`config.mk`:
```
export PLATFORM = asap7
export DESIGN_NAME = regfile_bubble_sorter
export DESIGN_NICKNAME = d
export VERILOG_FILES = /design/src/rtl/regfile_bubble_sorter.sv
export SDC_FILE = /design/constraint.sdc
export NUM_CORES = 1
export LEC_CHECK = 0
export BUFFER_PORTS_ARGS = -buffer_cell BUFx4_ASAP7_75t_R
export CAP_MARGIN = 25
export CORE_ASPECT_RATIO = 1.5
export CORE_UTILIZATION = 62
export CORNER = BC
export CTS_CLUSTER_SIZE = 24
export DETAILED_ROUTE_END_ITERATION = 12
export PLACE_DENSITY = 0.87
export SYNTH_ARGS = -nofsm -noshare
export SYNTH_HDL_FRONTEND = slang
export SYNTH_SLANG_ARGS = --single-unit
```
`constraint.sdc`:
```
# times in ps, capacitances in fF
create_clock -name Clk -period 320 [get_ports Clk]
set_input_delay 32 -clock Clk [delete_from_list [all_inputs] [get_ports Clk]]
set_output_delay 32 -clock Clk [all_outputs]
set_load 2 [all_outputs]
```
`src/rtl/regfile_bubble_sorter.sv`:
```
`timescale 1ns/1ps
// ---------------------------------------------------------------------------
// regfile_bubble_sorter
//
// Purpose:
//   In-place bubble sort of a DEPTH-entry register file. The sorter works
//   through the file's single combinational read port and single synchronous
//   write port. Each pass is one entry shorter than the previous one. The
//   sort stops early after any pass that performs no swaps.
//
// Ports:
//   Clk        clock, rising edge
//   Rst        synchronous active-high reset
//   Start      sort request, sampled only while idle
//   Desc       order select (0 ascending, 1 descending), latched with Start
//   R_Data     register-file read data (combinational w.r.t. R_Addr)
//   R_Addr     register-file read address
//   R_en       register-file read enable
//   W_Addr     register-file write address
//   W_en       register-file write enable
//   W_Data     register-file write data
//   Busy       high whenever a sort is in progress (including DONE)
//   Done       one-cycle completion pulse
//   SwapCount  swaps performed by the last/current sort, saturating
// ---------------------------------------------------------------------------
module regfile_bubble_sorter #(
    parameter int DEPTH   = 16,
    parameter int WIDTH   = 8,
    parameter int ADDR_W  = 4,
    parameter int COUNT_W = 8
) (
    input  logic               Clk,
    input  logic               Rst,
    input  logic               Start,
    input  logic               Desc,
    input  logic [WIDTH-1:0]   R_Data,
    output logic [ADDR_W-1:0]  R_Addr,
    output logic               R_en,
    output logic [ADDR_W-1:0]  W_Addr,
    output logic               W_en,
    output logic [WIDTH-1:0]   W_Data,
    output logic               Busy,
    output logic               Done,
    output logic [COUNT_W-1:0] SwapCount
);

    typedef enum logic [2:0] {
        S_IDLE,
        S_RD_A,
        S_RD_B,
        S_CMP,
        S_WR_A,
        S_WR_B,
        S_DONE
    } state_t;

    state_t               state_q, state_d;
    logic [ADDR_W-1:0]    idx_q, idx_d;
    logic [ADDR_W-1:0]    limit_q, limit_d;
    logic                 swapped_q, swapped_d;
    logic                 desc_q, desc_d;
    logic [COUNT_W-1:0]   cnt_q, cnt_d;
    logic [WIDTH-1:0]     a_q, a_d;
    logic [WIDTH-1:0]     b_q, b_d;

    logic [ADDR_W-1:0]    idx_nxt;
    logic                 out_of_order;
    logic                 end_cmp;

    // Counter sticks at all-ones instead of wrapping.
    function automatic logic [COUNT_W-1:0] sat_inc(input logic [COUNT_W-1:0] v);
        return (&v) ? v : v + COUNT_W'(1);
    endfunction

    assign idx_nxt      = idx_q + ADDR_W'(1);
    // Strict compares: equal entries stay where they are.
    assign out_of_order = desc_q ? (a_q < b_q) : (a_q > b_q);

    // Outputs decode purely from registered state, so a reset edge forces
    // every output to its idle value in the following cycle.
    always_comb begin
        R_en   = 1'b0;
        W_en   = 1'b0;
        R_Addr = '0;
        W_Addr = '0;
        W_Data = '0;
        case (state_q)
            S_RD_A: begin
                R_en   = 1'b1;
                R_Addr = idx_q;
            end
            S_RD_B: begin
                R_en   = 1'b1;
                R_Addr = idx_nxt;
            end
            S_WR_A: begin
                W_en   = 1'b1;
                W_Addr = idx_q;
                W_Data = b_q;
            end
            S_WR_B: begin
                W_en   = 1'b1;
                W_Addr = idx_nxt;
                W_Data = a_q;
            end
            default: ;
        endcase
    end

    assign Busy      = (state_q != S_IDLE);
    assign Done      = (state_q == S_DONE);
    assign SwapCount = cnt_q;

    always_comb begin
        state_d   = state_q;
        idx_d     = idx_q;
        limit_d   = limit_q;
        swapped_d = swapped_q;
        desc_d    = desc_q;
        cnt_d     = cnt_q;
        a_d       = a_q;
        b_d       = b_q;
        end_cmp   = 1'b0;

        case (state_q)
            S_IDLE: begin
                if (Start) begin
                    desc_d    = Desc;
                    idx_d     = '0;
                    limit_d   = ADDR_W'(DEPTH - 2);
                    swapped_d = 1'b0;
                    cnt_d     = '0;
                    state_d   = S_RD_A;
                end
            end
            S_RD_A: begin
                a_d     = R_Data;
                state_d = S_RD_B;
            end
            S_RD_B: begin
                b_d     = R_Data;
                state_d = S_CMP;
            end
            S_CMP: begin
                if (out_of_order) begin
                    state_d = S_WR_A;
                end else begin
                    end_cmp = 1'b1;
                end
            end
            S_WR_A: begin
                state_d = S_WR_B;
            end
            S_WR_B: begin
                swapped_d = 1'b1;
                cnt_d     = sat_inc(cnt_q);
                end_cmp   = 1'b1;
            end
            S_DONE: begin
                state_d = S_IDLE;
            end
            default: begin
                state_d = S_IDLE;
            end
        endcase

        // Advance to the next pair, start a shorter pass, or finish.
        // swapped_d already includes a swap made in this very cycle.
        if (end_cmp) begin
            if (idx_q < limit_q) begin
                idx_d   = idx_nxt;
                state_d = S_RD_A;
            end else if (!swapped_d || (limit_q == '0)) begin
                state_d = S_DONE;
            end else begin
                limit_d   = limit_q - ADDR_W'(1);
                idx_d     = '0;
                swapped_d = 1'b0;
                state_d   = S_RD_A;
            end
        end
    end

    always_ff @(posedge Clk) begin
        if (Rst) begin
            state_q   <= S_IDLE;
            idx_q     <= '0;
            limit_q   <= '0;
            swapped_q <= 1'b0;
            desc_q    <= 1'b0;
            cnt_q     <= '0;
        end else begin
            state_q   <= state_d;
            idx_q     <= idx_d;
            limit_q   <= limit_d;
            swapped_q <= swapped_d;
            desc_q    <= desc_d;
            cnt_q     <= cnt_d;
        end
    end

    // Operand holding registers carry data only; no reset needed.
    always_ff @(posedge Clk) begin
        a_q <= a_d;
        b_q <= b_d;
    end

endmodule

```
; ---- Word-level counts from Yosys, hierarchy flattened
; Cells that the tools add are included.
[op_classes]
addsub = 3
magnitude_cmp = 3
eq_ne = 11
n_mux = 32
reduce_logical = 12
[ops]
columns = cell, count
row1 = 4-bit 2-to-1 mux, 10
row2 = 8-bit case mux with 2 select lines, 2
row3 = 3-bit case mux with 6 select lines, 1
row4 = 8-bit 2-to-1 mux, 2
row5 = 4-bit case mux with 2 select lines, 2
row6 = 3-bit 2-to-1 mux, 5
row7 = 3-bit == test (second input constant), 3
row8 = 8-bit by 1-bit adder with 8-bit output (second input constant), 1
row9 = 8-bit > comparator, 1
row10 = 8-bit less-than comparator, 1
row11 = 1-bit 2-to-1 mux, 8
row12 = 8-bit AND reduction, 1
row13 = 3-bit by 2-bit == test with 1-bit output (second input constant), 2
row14 = 2-bit != test (second input constant), 3
row15 = 3-bit != test (second input constant), 2
row16 = 3-bit AND reduction, 2
row17 = 4-bit by 1-bit adder with 4-bit output (second input constant), 1
row18 = 4-bit logical NOT, 1
row19 = 4-bit less-than comparator, 1
row20 = 1-bit case mux with 2 select lines, 2
row21 = 2-bit OR reduction, 2
row22 = 4-bit by 1-bit subtractor with 4-bit output (second input constant), 1
row23 = 3-bit by 1-bit == test with 1-bit output (second input constant), 1
row24 = 3-bit logical NOT, 1
row25 = other kinds (5), 5
[word_totals]
reg_bits = 37
input_bits = 12
out_inout_bits = 28
elab_cells = 69

; ---- Longest topological paths before layout
[logic_depth]
word_depth = 7
mapped_depth = 9
mapped_depth_nobuf = 7

; ---- Worst setup path after synthesis
; OpenSTA, ideal clock, no wires.
[synth_timing]
path_kind = reg2reg
startpoint = reg b_q[7]
endpoint = reg limit_q[1]
setup_time_ps = 8.9
arrival_time_ps = 219.2
setup_slack_ps = 91.9
path_stages_with_launch = 8
n_path_buf = 0
synth_period_minus_slack_ps = 228.1
cell_sequence = DFFHQNx1 XNOR2x1 OA211x2 OA211x2 AO221x1 AO21x2 AND5x1 OA221x2
[synth_via]
elab_chain_cells = 5
[synth_lines]
columns = element, line_no
row1 = from (decl), 64  ; logic [WIDTH-1:0] b_q, b_d;
row2 = from (signal assigned), 205  ; b_q <= b_d;
row3 = 8-bit > comparator / 8-bit less-than comparator (equally long branches), 77  ; assign out_of_order = desc_q ? (a_q < b_q) : (a_q > b_q);
row4 = 1-bit 2-to-1 mux *, 77
row5 = 1-bit 2-to-1 mux *, 145  ; if (out_of_order) begin
row6 = 1-bit case mux with 2 select lines *, 125  ; case (state_q)
row7 = 4-bit 2-to-1 mux *, 169  ; if (end_cmp) begin
row8 = to (signal assigned), 195  ; limit_q <= limit_d;
row9 = to (decl), 59  ; logic [ADDR_W-1:0] limit_q, limit_d;
; Every way passes the cells marked *; elsewhere a longest branch is shown, timed or not.
; A chain may end at the register's enable or synchronous reset.

; ---- Final worst setup path
[layout_timing]
startpoint = reg state_q[0]
endpoint = out R_en
[layout_via]
elab_chain_cells = 3
[layout_lines]
columns = element, line_no
row1 = from (decl), 57  ; state_t state_q, state_d;
row2 = from (signal assigned), 193  ; state_q <= state_d;
row3 = 3-bit by 2-bit == test with 1-bit output / 3-bit by 1-bit == test with 1-bit output (equally long branches), 87  ; case (state_q)
row4 = 2-bit OR reduction (no line) *, -
row5 = 1-bit 2-to-1 mux *, 87
row6 = to (decl), 38  ; output logic R_en,
; Marks and branches as above.

==> metrics.cfg <==
[status]
status = complete, no violations

[timing]
finalSetupViolations = 0
rsz0062_at_grt = no
whs_ps = 4.21
slew_headroom_pct = 79.3
worst_pin_slew_ps = 66.2
drv_slew = 0
finalCritPeriodShare_pct = 77.8
fin_crit_ps = 249
setup_tns_ps = 0
clock_skew_ps = 3.70
hold_viol_final = 0
fmax_ghz = 4.02

[power]
vdd_drop_max_mv = 4.29
power_leakage_nw = 26.3
powerDensity_nw_per_um2 = 17700

[synth]
synthSimpleGateAreaFrac_pct = 25.7
yosysWarnings = 1
synth-xor-area-share_pct = 5.75
synth_comb_area_leader = compound AO/OA/AOI/OAI gates
yosysSeqAreaShare_pct = 31.8
synth_compound_area_share_pct = 29.0
yosys-top-cells-area = DFFHQNx1 (32%), AO21x1 (8.0%), OA211x2 (5.8%), AND3x1 (5.2%), NOR2x1 (4.9%)
yosys.area_share.adder_pct = 0
yosys.area.top_type_share_pct = 31.8
netlist_area_sq_um = 34.0
synth_area_per_cell_sq_um = 0.120
ys_types = 35
ys_seq_elements = 37
synthCells = 282
synth_top_cell_by_area = DFFHQNx1
syn_nets = 294

[placed_design]
dp_hpwl_um = 492
io_buffers = 39
place_inst = 376
routabilityCongestion = 0.548

[cts]
cts_setup_buffers = 0
cts.hold.buffers_added = 0
cts_resized = 0
cts_buffers = 5
cts_tree = built
cts.sinks = 37
clk_pin_slew_worst_paths_ps = 30
h-tree-depth = 2
root_buffer = BUFx2
clock_latency_ps = 40
cts_buffer_depth = 2

[global_route]
grt_first_pass_wirelength_mm = 1.04
overflow = 0
grt_max_degree = 26
grt_pass1_vias = 2377
grt.total_usage_pct = 8.93

[setup_path]
reg2reg_from = idx_q[0]$_SDFF_PP0_
crit_chain = INVx1, AND3x1, BUFx3, OR2x2, BUFx4
path_class = reg2out
critPathLaunch = state_q[0]$_SDFFE_PP0P_
critical-path-max-stage-delay_ps = 46
worstPathRequired_ps = 288
reg2reg_to = limit_q[1]$_SDFF_PP0_
endpoint_kind = primary output
crit_slowest_cell = DFFHQNx1
critPathMaxFanout = 13
worst-r2r-cell-count = 7
critPathArrivalTime_ps = 217
startpoint_type = register
ff2ff_setup_slack_ps = 87
crit_end = R_en

[drt]
num_vias = 2553
first_pass_iters = 2
wirelength_um = 636
drt_iter0_markers = 78
ant_nets = 0
vias_per_cell = 6.65
remaining_drc_errors = 0
wire_per_inst_um = 1.66

[floorplan]
dieArea_sq_um = 89.0
die_h_um = 11.1
std_cell_rows = 33
pin_count = 40
coreArea_sq_um = 53.4
die_w_um = 8.04
initial_core_util_pct = 63.6

[cells_and_area]
n_antenna_cell = 0
area_growth_pct = 18.4
fin_cells = 384
layout_common_cells = BUFx4 (39), DFFHQNx1 (37), INVx1 (36), AO21x1 (31), AND3x1 (20)
drive_gt1_share_pct = 36.2
nets = 329
final_common_cell = BUFx4

[min_path]
min-delay-start = Rst
min_path_type = in2reg

[job]
drv_cap = 0

## cell usage after synthesis (all sizes together)
cell type,number
XNOR2,11
OA221,1
AOI22,1
OR3,10
INV,36
AND4,4
AO221,4
OA31,2
OR5,1
AO32,2
OA22,2
AO22,4
AOI221,2
AOI21,5
OA21,7
OA211,17
BUF,14
AND2,16
AND5,2
NOR2,19
OAI21,5
AO21,32
XOR2,1
OR4,3
OAI22,2
NAND2,17
OR2,5
AND3,20
DFFHQN,37
## kinds of logic (layout without fill, tap and decap cells)
kind of cell | Yosys count | after routing
XOR/XNOR | 12 | 12
buffers and inverters | 50 | 86
AO/OA/AOI/OAI | 86 | 86
flip-flops | 37 | 37
AND/OR/NAND/NOR | 97 | 97
## report_power, final
part / switching, mW / internal (mW)
clock network: 0.0671 / 0.0871
registers: 0.0546 / 0.236
logic: 0.119 / 0.149
## cell type report
class,instances,area (sq um)
clock buffers,7,1.04
clock inverters,1,0.117
fillers,285,13.2
inverters,36,1.57
multi-input cells,195,20.5
flip-flops and latches,37,10.8
well taps,66,1.92
repair buffers,42,4.24
## sequential cells by signal, indices dropped and copies added, names as in the netlist
register and count:
idx_q 4, b_q 8, a_q 8, desc_q 1, limit_q 4, state_q 3
swapped_q 1, SwapCount 8
## worst min path at each step
| stage | to | slack (ps) | cells after the start |
|---|---|---|---|
| 6_report | SwapCount[0]$_SDFFE_PP0P_ | 4 | 2 |
| 5_1_grt | SwapCount[0]$_SDFFE_PP0P_ | 2 | 2 |
| 4_1_cts | SwapCount[0]$_SDFFE_PP0P_ | 4 | 2 |
| 3_5_place_dp | SwapCount[3]$_SDFFE_PP0P_ | 48 | 2 |
| 3_3_place_gp | SwapCount[3]$_SDFFE_PP0P_ | 48 | 2 |
| 2_1_floorplan | b_q[0]$_DFFE_PP_ | 36 | 1 |
## metal layers
metal / up-vias / wire [um] / track usage (%)
M7: - / 0 / 0
M6: 0 / 0 / 0
M5: 0 / 15 / 2.50
M4: 22 / 49 / 2.75
M3: 134 / 344 / 20.5
M2: 1350 / 225 / 17.4
M1: 1047 / - / -
## metrics by stage
step	power, mW	util (%)	setup WS [ps]	cell area [sq um]
floorplan	0.532	-	91.9	34.0
global placement	0.559	73.1	87.8	39.0
detailed placement	0.564	73.1	84.5	39.0
CTS	0.713	75.3	72.4	40.2
global route	0.734	75.3	63.8	40.2
finish	0.713	75.3	71.1	40.2
## critical path, delay by kind of cell, from the launching register on
kind	cells	cell delay, ps
buf+inv	3	69
flops	1	46
simple gates	2	60
(Power assumes the default switching activity.)
